==> config.mk <==
export PLATFORM = ihp-sg13g2
export DESIGN_NAME = imem_loader
export DESIGN_NICKNAME = d
export VERILOG_FILES = /design/src/rtl/imem_loader.sv
export SDC_FILE = /design/constraint.sdc
export NUM_CORES = 1
export LEC_CHECK = 0
export BUFFER_PORTS_ARGS = -buffer_cell sg13g2_buf_4
export CAP_MARGIN = 20
export CORE_ASPECT_RATIO = 1.25
export CORE_UTILIZATION = 55
export DETAILED_ROUTE_END_ITERATION = 7
export GPL_TIMING_DRIVEN = 0
export PLACE_DENSITY = 0.79
export SETUP_SLACK_MARGIN = 0.4
export SKIP_LAST_GASP = 1
export SYNTH_ARGS = -nofsm -noshare
export SYNTH_HDL_FRONTEND = slang
export SYNTH_SLANG_ARGS = --single-unit
==> constraint.sdc <==
create_clock -name clk -period 1.5 [get_ports clk]
set_input_delay 0 -clock clk [delete_from_list [all_inputs] [get_ports clk]]
set_output_delay 0 -clock clk [all_outputs]
set_load 0.03 [all_outputs]
==> src/rtl/imem_loader.sv <==
// Boot loader: receives a length-prefixed, XOR-checksummed byte stream, writes
// little-endian 32-bit words into instruction memory, then releases the core.
//
// Handshake: a byte transfers on a rising edge where rx_valid && rx_ready.
// rx_ready depends only on the current state and never on rx_valid, and
// rx_valid may drop between bytes at any time without side effects.
module imem_loader #(
    parameter int ADDR_W = 6
) (
    input  logic              clk,
    input  logic              reset,
    input  logic              rx_valid,
    input  logic [7:0]        rx_data,
    output logic              rx_ready,
    input  logic              load_req,
    output logic              imem_we,
    output logic [ADDR_W-1:0] imem_addr,
    output logic [31:0]       imem_wdata,
    output logic              core_reset,
    output logic              done,
    output logic              error,
    output logic [2:0]        state_dbg
);

    localparam logic [16:0] MAX_WORDS = 17'(2 ** ADDR_W);

    typedef enum logic [2:0] {
        S_LEN0  = 3'd0,
        S_LEN1  = 3'd1,
        S_DATA  = 3'd2,
        S_CSUM  = 3'd3,
        S_DONE  = 3'd4,
        S_ERROR = 3'd5
    } state_t;

    state_t            state;
    state_t            state_nxt;
    logic [7:0]        len_lo;
    logic [ADDR_W:0]   n_words;
    logic [ADDR_W:0]   word_idx;
    logic [ADDR_W:0]   word_idx_inc;
    logic [1:0]        byte_cnt;
    logic [23:0]       word_buf;
    logic [7:0]        xor_acc;
    logic [15:0]       len_in;
    logic              accept;

    assign len_in       = {rx_data, len_lo};
    assign word_idx_inc = word_idx + {{ADDR_W{1'b0}}, 1'b1};
    assign accept       = rx_valid && rx_ready;

    assign core_reset = (state != S_DONE);
    assign done       = (state == S_DONE);
    assign error      = (state == S_ERROR);
    assign state_dbg  = state;

    always_ff @(posedge clk or negedge reset) begin
        if (!reset) begin
            state <= S_LEN0;
        end else begin
            state <= state_nxt;
        end
    end

    always_comb begin
        state_nxt = state;
        rx_ready  = 1'b0;
        case (state)
            S_LEN0: begin
                rx_ready = 1'b1;
                if (rx_valid) begin
                    state_nxt = S_LEN1;
                end
            end
            S_LEN1: begin
                rx_ready = 1'b1;
                if (rx_valid) begin
                    if ({1'b0, len_in} > MAX_WORDS) begin
                        state_nxt = S_ERROR;
                    end else if (len_in == 16'd0) begin
                        state_nxt = S_CSUM;
                    end else begin
                        state_nxt = S_DATA;
                    end
                end
            end
            S_DATA: begin
                rx_ready = 1'b1;
                if (rx_valid && (byte_cnt == 2'd3) && (word_idx_inc == n_words)) begin
                    state_nxt = S_CSUM;
                end
            end
            S_CSUM: begin
                rx_ready = 1'b1;
                if (rx_valid) begin
                    state_nxt = (rx_data == xor_acc) ? S_DONE : S_ERROR;
                end
            end
            default: begin
                rx_ready = 1'b0;
            end
        endcase
        // Restart wins over any byte accepted in the same cycle.
        if (load_req) begin
            state_nxt = S_LEN0;
        end
    end

    always_ff @(posedge clk or negedge reset) begin
        if (!reset) begin
            len_lo     <= 8'd0;
            n_words    <= '0;
            word_idx   <= '0;
            byte_cnt   <= 2'd0;
            word_buf   <= 24'd0;
            xor_acc    <= 8'd0;
            imem_we    <= 1'b0;
            imem_addr  <= '0;
            imem_wdata <= 32'd0;
        end else begin
            imem_we <= 1'b0;
            if (load_req) begin
                word_idx <= '0;
                byte_cnt <= 2'd0;
                word_buf <= 24'd0;
                xor_acc  <= 8'd0;
            end else if (accept) begin
                if (state != S_CSUM) begin
                    xor_acc <= xor_acc ^ rx_data;
                end
                case (state)
                    S_LEN0: len_lo <= rx_data;
                    S_LEN1: n_words <= len_in[ADDR_W:0];
                    S_DATA: begin
                        byte_cnt <= byte_cnt + 2'd1;
                        case (byte_cnt)
                            2'd0: word_buf[7:0]   <= rx_data;
                            2'd1: word_buf[15:8]  <= rx_data;
                            2'd2: word_buf[23:16] <= rx_data;
                            default: begin
                                imem_we    <= 1'b1;
                                imem_addr  <= word_idx[ADDR_W-1:0];
                                imem_wdata <= {rx_data, word_buf};
                                word_idx   <= word_idx_inc;
                            end
                        endcase
                    end
                    default: begin
                    end
                endcase
            end
        end
    end

endmodule

==> flow_metrics.py, run 1 <==
metrics = {
    "clocking": {
        "cts_sinks": 98,
        "cts_root_buf": "buf_4",
        "clockBufferDepth": 2,
        "cts_tree": "built",
        "cts-buffers-inserted": 17,
        "htreeDepth": 4,
        "clock_latency_ns": 0.34,
        "clkTransAtPathRegs_ns": 0.04,
    },
    "floorplanning": {
        "die_w_um": 143,
        "num_rows": 35,
        "fp.dieH_um": 169,
        "start_util_pct": 56.2,
        "pin_count": 58,
        "taps": 0,
        "fp.coreArea_mm2": 0.0142,
        "die-area_mm2": 0.0242,
    },
    "logic_synthesis": {
        "syn_avg_cell_area_um2": 21.9,
        "ys.warnings.count": 1,
        "ys_types": 32,
        "ys.flop_type": "dfrbpq_1",
        "ys_seq_elements": 98,
        "syn_area_mm2": 0.00796,
        "synth_seq_area_share_pct": 60.3,
        "synth_cells": 364,
        "synth_fp_nets": 376,
    },
    "finish": {
        "drive_gt1_share_pct": 27.9,
        "multi_input_area_mm2": 0.00305,
        "final_cell_mix": "dfrbpq_1 (95), mux2_1 (62), buf_4 (58), buf_1 (35)",
        "num_antenna_cells": 0,
        "layout_commonest_cell": "dfrbpq_1",
        "synthToLayoutAreaGrowth_pct": 30.7,
        "fillers": 555,
        "seqCellArea_mm2": 0.00481,
        "nNetsFinal": 516,
        "post-route-util_pct": 73.5,
    },
    "hold_path": {
        "min_path_type": "in -> reg",
        "holdPathStages": 4,
        "hold_end": "len_lo[4]$_DFFE_PN0P_",
        "min_from": "load_req",
    },
    "place": {
        "hpwl_um": 10100,
        "pre_cts_ws_ns": -0.215,
        "place.gp.congestion": 0.498,
        "portBuffers": 57,
    },
    "timing": {
        "drv_fanout": 1,
        "period_needed_ns": 1.36,
        "clock_skew_ns": 0.00570,
        "setup_viol": 0,
        "setup_slack_ns": 0.141,
        "worst_pin_slew_ns": 0.336,
        "finalCritPeriodShare_pct": 90.6,
        "fin_hold_ws_ns": 0.0320,
        "slew-limit-headroom_pct": 86.6,
        "fmax_mhz": 736,
        "fin_tns_setup_ns": 0,
        "rsz0062_at_grt": "yes",
        "hold_viol": 0,
        "final-max-slew-violation-count": 0,
    },
    "route": {
        "routed-via-count": 3199,
        "first_pass_iters": 4,
        "postRouteWirelength_um": 15000,
        "antenna_left": 0,
        "vias_per_cell": 6.20,
        "drtIter0Drc": 156,
        "drc": 0,
        "wl_per_cell_um": 29.1,
    },
    "outcome": {
        "violations": "fanout limit",
        "status": "finished, violations left",
    },
    "global_routing": {
        "use_metal2_pct": 22.7,
        "metal3_usage_pct": 12.3,
        "grt-ovfl-total": 0,
        "grtUsageTotal_pct": 8.59,
        "top_usage_layer": "Metal2",
        "grt_pass1_vias": 3320,
        "grt_use_metal4_pct": 0.491,
        "antenna_found_initial": 0,
        "grt_first_pass_wirelength_um": 23000,
        "grt_max_degree": 17,
    },
    "power": {
        "powerDensity_mw_per_mm2": 554,
        "ir_drop_v": 0.00835,
        "p_leak_uw": 0.334,
    },
    "critical_path": {
        "cp_max_fo": 8,
        "rrSetupSlack_ns": 0.14,
        "r2r_end": "word_buf[15]$_DFFE_PN0P_",
        "cp.arrival_ns": 1.56,
        "cp-end-kind": "flop",
        "cp.required_ns": 1.70,
        "regToRegStartpoint": "state_dbg[1]$_DFFE_PN0P_",
        "rr_worst_depth": 10,
        "worstSetupPathType": "reg -> reg",
        "worstSetupStartpointType": "flop",
    },
    "run": {
        "maxCapViolations": 0,
    },
}
cell families after synthesis:
logic type	after synthesis	share of synthesized area (%)
AOI/OAI and AO/OA	29	3.53
xor gates and xnor gates	32	5.84
buffers and inverters	23	2.94
DFF	98	60.3
muxes	62	14.1
and+or+nand+nor	120	13.2
critical path, stage by stage (launching register included):
cell and delay (ns):
dfrbpq_2 0.20, buf_8 0.08, buf_16 0.06, nor2b_2 0.12, buf_2 0.12, nand2_2 0.08
nor2_1 0.11, a21oi_2 0.11, buf_2 0.12, buf_2 0.12, o21ai_1 0.12
Yosys cell counts, types with 4 or more instances:
library cell	count	share of area, %
nor2b_1	8	0.91
nand2b_1	9	1.0
a21oi_1	12	1.4
nand3_1	6	0.68
dfrbpq_1	98	60
o21ai_1	11	1.3
nand4_1	4	0.55
nor2_1	27	2.5
inv_1	9	0.62
buf_1	6	0.55
xnor2_1	16	2.9
nor4_1	8	1.1
xor2_1	16	2.9
buf_8	4	1.2
nand2_1	40	3.6
mux2_1	62	14
metrics by stage:
| stage | instances | power [uW] | cell area, um2 |
|---|---|---|---|
| 2_1_floorplan | 364 | 4110 | 7990 |
| 3_3_place_gp | 421 | 4240 | 8820 |
| 3_5_place_dp | 447 | 4270 | 9010 |
| 4_1_cts | 508 | 5760 | 10100 |
| 5_1_grt | 516 | 5930 | 10400 |
| 6_report | 516 | 5760 | 10400 |
registers in the layout (all words and copies together), names as in the netlist:
signal,cells
len_lo,8
byte_cnt,2
imem_wdata,32
state_dbg,3
imem_addr,6
imem_we,1
word_idx,7
n_words,7
word_buf,24
xor_acc,8
routing by layer:
layer | up-vias | wire length, um
Metal4 | 0 | 635
Metal2 | 1502 | 8530
Metal3 | 80 | 5860
Metal5 | - | 0
Metal1 | 1617 | -
final cells by class:
cell class                      count  share of cell area, %
Timing Repair Buffer              121                   17.3
Clock inverter                     14                  0.733
Buffer                             14                   2.16
Multi-Input combinational cell    243                   29.3
Sequential cell                    98                   46.2
Clock buffer                       17                   3.77
Inverter                            9                  0.541
repair_timing:
action	CTS	global route
hold buffers	11	0
pin swaps	3	9
endpoints found under the hold margin	49	0
setup buffers	19	8
resized for setup	36	35
setup endpoints to repair	90	92
worst max path at each step:
stage / start / end / slack (ns) / cells after the start
after floorplan: state_dbg[1]$_DFFE_PN0P_ / imem_addr[2]$_DFFE_PN0P_ / 0.29 / 8
after global placement: state_dbg[1]$_DFFE_PN0P_ / imem_wdata[24]$_DFFE_PN0P_ / 0.20 / 7
after detailed placement: state_dbg[1]$_DFFE_PN0P_ / imem_wdata[25]$_DFFE_PN0P_ / -0.21 / 9
after CTS: state_dbg[1]$_DFFE_PN0P_ / state_dbg[0]$_DFFE_PN0P_ / 0.18 / 9
after global routing: state_dbg[1]$_DFFE_PN0P_ / imem_wdata[25]$_DFFE_PN0P_ / 0.05 / 10
final: state_dbg[1]$_DFFE_PN0P_ / word_buf[15]$_DFFE_PN0P_ / 0.14 / 10
where the power goes:
group | switching, uW | internal [uW] | total [uW]
Sequential | 93.7 | 3750 | 3850
Combinational | 212 | 224 | 436
Clock | 641 | 833 | 1470
Note: power is estimated with default switching activity, not from simulation.
==> run 2, diff against run 1 <==
--- a/config.mk
+++ b/config.mk
@@ -17,3 +17,4 @@
 export SYNTH_ARGS = -nofsm -noshare
 export SYNTH_HDL_FRONTEND = slang
 export SYNTH_SLANG_ARGS = --single-unit
+export TNS_END_PERCENT = 10
==> constraint.sdc (replaced) <==
create_clock -name clk -period 1.65 [get_ports clk]
set_input_delay 0 -clock clk [delete_from_list [all_inputs] [get_ports clk]]
set_output_delay 0 -clock clk [all_outputs]
set_load 0.03 [all_outputs]
==> run 2 against run 1 <==
The run ends with hold timing, fanout limit unresolved. Critical path type unchanged. Register-to-register slack gained 0.11 ns. Clock-buffer cell count did not move. Sequential power is 9.1% lower. Flip-flop and latch count unchanged. Core utilization down 2.6 points. Maximum frequency fell by 2.6%. Largest power group unchanged. Hold slack got worse by 0.087 ns.
==> flow_metrics.py, run 2 (synthesis results as in run 1) <==
metrics = {
    "critical_path": {
        "path_buf_inv": 7,
        "worstSetupStartpointType": "flop",
        "crit_cells": 11,
        "regToRegStartpoint": "state_dbg[1]$_DFFE_PN0P_",
        "crit_path_frequent_cell": "buf_16",
        "cp.arrival_ns": 1.61,
        "cp_max_fo": 8,
        "rrSetupSlack_ns": 0.25,
        "r2r_end": "imem_wdata[3]$_DFFE_PN0P_",
        "cp-startpoint": "state_dbg[1]$_DFFE_PN0P_",
        "endpoint": "imem_wdata[3]$_DFFE_PN0P_",
        "crit_chain": "buf_8, buf_16, nor2b_2, nand4_1, buf_4, nor2_2, buf_8, buf_16, buf_16, buf_16, mux2_1",
        "slowest_stage": "dfrbpq_2",
        "cp-end-kind": "flop",
        "slowest_delay_ns": 0.20,
        "cp.required_ns": 1.86,
        "rr_worst_depth": 11,
        "worstSetupPathType": "reg -> reg",
        "path_delay_family": "buffers and inverters",
    },
    "timing": {
        "hold_viol": 1,
        "fin_tns_setup_ns": 0,
        "final-max-slew-violation-count": 0,
        "worst_pin_slew_ns": 0.469,
        "fin_hold_ws_ns": -0.0550,
        "setup_slack_ns": 0.254,
        "rsz0062_at_grt": "yes",
        "drv_fanout": 1,
        "clock_skew_ns": 0.00430,
        "period_needed_ns": 1.40,
        "slew-limit-headroom_pct": 81.3,
        "fmax_mhz": 716,
        "finalCritPeriodShare_pct": 84.6,
        "setup_viol": 0,
    },
    "route": {
        "metal2Wirelength_um": 8020,
        "antenna_left": 0,
        "dr_wl_metal3_um": 5820,
        "routed-via-count": 3162,
        "drtIter0Drc": 206,
        "wl_per_cell_um": 28.0,
        "vias_per_cell": 6.18,
        "postRouteWirelength_um": 14300,
        "first_pass_iters": 4,
        "wl_metal4_um": 497,
        "drc": 0,
    },
    "place": {
        "dp.cells": 449,
        "portBuffers": 57,
        "hpwl_um": 10000,
        "place.gp.congestion": 0.494,
        "pre_cts_ws_ns": -0.391,
    },
    "global_routing": {
        "grt-ovfl-total": 0,
        "grt_first_pass_wirelength_um": 22100,
        "grt_pass1_vias": 3184,
        "antenna_found_initial": 0,
        "grtUsageTotal_pct": 8.21,
        "grt_max_degree": 17,
    },
    "finish": {
        "num_antenna_cells": 0,
        "drive_gt1_share_pct": 21.3,
        "nNetsFinal": 512,
        "final_cells": 512,
        "fillers": 596,
        "seqCellArea_mm2": 0.00481,
        "largest_register_ffs": 32,
        "synthToLayoutAreaGrowth_pct": 26.1,
        "multi_input_area_mm2": 0.00295,
        "top_regs": "imem_wdata: 32 flops, word_buf: 24 flops",
        "layout_commonest_cell": "dfrbpq_1",
        "top_register": "imem_wdata",
        "final_cell_mix": "dfrbpq_1 (95), buf_4 (62), mux2_1 (62), buf_1 (46), nand2_1 (39)",
    },
    "power": {
        "power.share.clock_pct": 25.7,
        "p_leak_uw": 0.342,
        "switching_share_pct": 16.4,
        "ir_drop_v": 0.00417,
        "power_frac_seq_pct": 67.0,
        "powerDensity_mw_per_mm2": 520,
        "power_frac_comb_pct": 7.3,
        "internal-power_uw": 4370,
        "switchingPower_uw": 855,
        "power.total_uw": 5220,
    },
    "run": {
        "maxCapViolations": 0,
    },
    "hold_path": {
        "min_path_type": "in -> reg",
    },
    "clocking": {
        "clkTransAtPathRegs_ns": 0.04,
        "hold_buffers": 9,
        "clockBufferDepth": 2,
        "cts_root_buf": "buf_4",
        "cts_tree": "built",
        "cts-buffers-inserted": 17,
        "cts_sinks": 98,
        "clock_latency_ns": 0.33,
        "htreeDepth": 4,
    },
    "floorplanning": {
        "taps": 0,
        "num_rows": 35,
        "pin_count": 58,
        "die-area_mm2": 0.0242,
        "fp.coreArea_mm2": 0.0142,
        "die_w_um": 143,
        "fp.dieH_um": 169,
        "start_util_pct": 56.2,
    },
    "outcome": {
        "violations": "hold timing, fanout limit",
        "status": "finished, violations left",
    },
}
[run 2: cell types whose count changed in the layout (fill, tap and decap cells not counted), moves of 6 or more]
cell / previous run / this run
a21oi_1: 5 / 11
a21oi_2: 8 / 2
buf_1: 35 / 46
buf_2: 10 / 3
buf_8: 31 / 24
nand2_1: 31 / 39
nand2_2: 10 / 2
[run 2: layer usage]
metal   GRT usage, %  part of all wire, %
Metal5             0                    0
Metal3          12.1                   41
Metal2          21.6                   56
Metal4         0.132                  3.5
[run 2: through the flow]
stage,area (um2),utilization (%)
CTS,9890,69.9
global route,10000,70.9
floorplan,7960,-
finish,10000,70.9
detailed placement,8990,63.5
global placement,8790,62.1
[run 2: worst min-delay path by stage]
stage	from	end	slack, ns	depth (start not counted)
floorplan	reset	byte_cnt[0]$_DFFE_PN0P_	0.1	0
global placement	rx_valid	state_dbg[2]$_DFFE_PN0P_	0.20	3
detailed placement	rx_valid	state_dbg[2]$_DFFE_PN0P_	0.20	3
CTS	load_req	imem_we$_DFF_PN0_	-0.07	3
global route	load_req	imem_we$_DFF_PN0_	-0.07	3
finish	load_req	imem_we$_DFF_PN0_	-0.05	3
[run 2: layout make-up]
class                      count  area share (%)
clock inverter                14           0.759
sequential                    98            47.9
timing repair buffer         117            15.4
inverter                       9           0.488
buffer                        14            2.21
multi-input combinational    243            29.4
clock buffer                  17            3.90
[run 2: tightest hold or removal path, delay by kind of cell]
| family | cells | cell delay, ns |
|---|---|---|
| buffers and inverters | 2 | 0.17 |
| AND/OR/NAND/NOR | 1 | 0.07 |
[run 2: repair_timing]
action                     4_1_cts  5_1_grt
setup endpoints to repair       70       85
pin swaps                        2        6
hold endpoints to repair        51        1
setup buffers                   10       13
resized for setup               22       10
[run 2: power groups by stage]
stage               combinational (uW)  sequential, uW  clock (uW)
floorplan                          229            3510           0
global placement                   328            3520           0
detailed placement                 355            3530           0
CTS                                376            3490        1360
global route                       419            3510        1440
finish                             383            3500        1340
==> run 3, diff against run 2 <==
--- a/config.mk
+++ b/config.mk
@@ -8,10 +8,10 @@
 export BUFFER_PORTS_ARGS = -buffer_cell sg13g2_buf_4
 export CAP_MARGIN = 20
 export CORE_ASPECT_RATIO = 1.25
-export CORE_UTILIZATION = 55
+export CORE_UTILIZATION = 52
 export DETAILED_ROUTE_END_ITERATION = 7
 export GPL_TIMING_DRIVEN = 0
-export PLACE_DENSITY = 0.79
+export PLACE_DENSITY = 0.78
 export SETUP_SLACK_MARGIN = 0.4
 export SKIP_LAST_GASP = 1
 export SYNTH_ARGS = -nofsm -noshare
==> constraint.sdc (replaced) <==
create_clock -name clk -period 1.25 [get_ports clk]
set_input_delay 0 -clock clk [delete_from_list [all_inputs] [get_ports clk]]
set_output_delay 0 -clock clk [all_outputs]
set_load 0.03 [all_outputs]
==> run 3 against run 2 <==
Via count grew 1.2%. The flow finishes with violations (fanout limit, setup timing). Die area grew 4.5%. Highest routed layer is now Metal5. Clock power grew 33%.
==> flow_metrics.py, run 3 (synthesis results as in run 1) <==
metrics = {
    "global_routing": {
        "grt_pass1_vias": 3253,
        "grt_first_pass_wirelength_um": 23700,
        "grt_max_degree": 17,
        "grtUsageTotal_pct": 8.47,
        "antenna_found_initial": 0,
        "grt-ovfl-total": 0,
    },
    "critical_path": {
        "r2r_end": "imem_addr[5]$_DFFE_PN0P_",
        "worstSetupPathType": "reg -> reg",
        "crit_path_frequent_cell": "buf_16",
        "worstSetupStartpointType": "flop",
        "slowest_stage": "dfrbpq_2",
        "cp-end-kind": "flop",
        "regToRegStartpoint": "state_dbg[1]$_DFFE_PN0P_",
        "cp-startpoint": "state_dbg[1]$_DFFE_PN0P_",
        "cp_max_fo": 8,
        "rr_worst_depth": 11,
        "endpoint": "imem_addr[5]$_DFFE_PN0P_",
        "rrSetupSlack_ns": -0.09,
        "crit_chain": "buf_8, buf_16, nor2b_2, nand4_1, buf_4, nor2_2, buf_8, buf_16, buf_16, buf_16, mux2_1",
        "cp.required_ns": 1.47,
        "cp.arrival_ns": 1.56,
        "slowest_delay_ns": 0.20,
    },
    "route": {
        "postRouteWirelength_um": 15200,
        "vias_per_cell": 6.22,
        "routed-via-count": 3199,
        "drtIter0Drc": 198,
        "wl_per_cell_um": 29.5,
        "drc": 0,
        "first_pass_iters": 4,
        "antenna_left": 0,
    },
    "timing": {
        "clock_skew_ns": 0.00409,
        "hold_viol": 0,
        "setup_slack_ns": -0.0920,
        "fmax_mhz": 745,
        "setup_viol": 54,
        "fin_hold_ws_ns": 0.00809,
        "final-max-slew-violation-count": 0,
        "period_needed_ns": 1.34,
        "worst_pin_slew_ns": 0.471,
        "drv_fanout": 1,
        "slew-limit-headroom_pct": 81.2,
        "rsz0062_at_grt": "yes",
        "finalCritPeriodShare_pct": 107,
    },
    "clocking": {
        "htreeDepth": 4,
        "clkTransAtPathRegs_ns": 0.04,
        "clock_latency_ns": 0.34,
        "clockBufferDepth": 2,
        "cts-buffers-inserted": 17,
        "cts_tree": "built",
        "cts_sinks": 98,
        "hold_buffers": 10,
        "cts_root_buf": "buf_4",
    },
    "finish": {
        "final_cell_mix": "dfrbpq_1 (96), mux2_1 (62), buf_4 (61), buf_1 (46), nand2_1 (39)",
        "num_antenna_cells": 0,
        "drive_gt1_share_pct": 22.2,
        "fillers": 643,
        "layout_commonest_cell": "dfrbpq_1",
        "top_register": "imem_wdata",
        "fin_area_mm2": 0.0101,
        "nNetsFinal": 514,
        "synthToLayoutAreaGrowth_pct": 26.9,
        "largest_register_ffs": 32,
        "top_regs": "imem_wdata: 32 flops, word_buf: 24 flops",
    },
    "power": {
        "ir_drop_v": 0.00834,
        "power.total_uw": 6910,
        "p_leak_uw": 0.390,
        "powerDensity_mw_per_mm2": 685,
    },
    "floorplanning": {
        "taps": 0,
        "start_util_pct": 53.2,
        "pin_count": 58,
        "num_rows": 36,
        "fp.coreArea_mm2": 0.0150,
        "fp.dieH_um": 173,
        "die_w_um": 146,
        "die-area_mm2": 0.0252,
    },
    "place": {
        "hpwl_um": 10400,
        "place.gp.congestion": 0.529,
        "placed_area_mm2": 0.00903,
        "portBuffers": 57,
    },
    "run": {
        "maxCapViolations": 0,
    },
    "outcome": {
        "violations": "fanout limit, setup timing",
        "status": "finished, violations left",
    },
    "hold_path": {
        "min_path_type": "in -> reg",
        "holdPathStages": 6,
    },
}
## run 3: worst min-delay path by stage
stage / from / endpoint / slack, ns
3_5_place_dp: rx_valid / state_dbg[2]$_DFFE_PN0P_ / 0.20
3_3_place_gp: rx_valid / state_dbg[2]$_DFFE_PN0P_ / 0.19
5_1_grt: load_req / imem_we$_DFF_PN0_ / -0.007
2_1_floorplan: reset / byte_cnt[0]$_DFFE_PN0P_ / 0.1
6_report: rx_data[1] / state_dbg[1]$_DFFE_PN0P_ / 0.008
4_1_cts: load_req / imem_we$_DFF_PN0_ / -0.008
## run 3: worst max-delay path: cells and delay by family, from the launching register on
kind	cells	cell delay, ns
buf+inv	7	0.55
flops	1	0.20
mux	1	0.15
simple gates	3	0.33
## run 3: metal layers
layer	track usage [%]	vias up	wire length [um]
Metal1	-	1618	-
Metal3	12.0	113	6060
Metal5	0	-	29
Metal4	0.308	5	868
Metal2	23.0	1463	8200
## run 3: area by class of cell
cell class,instances,area [um2],share of cell area [%]
clock inverter,14,76.2,0.755
buffer,14,221,2.19
sequential,98,4800,47.6
clock buffer,17,392,3.88
inverter,9,54.4,0.539
multi-input combinational,243,2970,29.4
timing repair buffer,119,1580,15.6
## run 3: through the flow
stage / setup TNS (ns) / utilization, % / setup slack, ns / cells
3_5_place_dp: -22.63 / 60.4 / -0.794 / 451
6_report: -2.79 / 67.5 / -0.0920 / 514
3_3_place_gp: -0.628 / 58.9 / -0.0428 / 421
5_1_grt: -7.13 / 67.5 / -0.155 / 514
4_1_cts: -1.64 / 66.5 / -0.0694 / 503
2_1_floorplan: 0 / - / 0.0351 / 364
## run 3: timing repair
action                     CTS  global route
resized for setup           22            12
setup buffers               11            11
setup endpoints to repair  101           109
pin swaps                    1            11
hold endpoints to repair    54             1
## run 3: where the power goes
| group | internal, uW | switching [uW] |
|---|---|---|
| Combinational | 265 | 253 |
| Sequential | 4500 | 115 |
| Clock | 1000 | 777 |
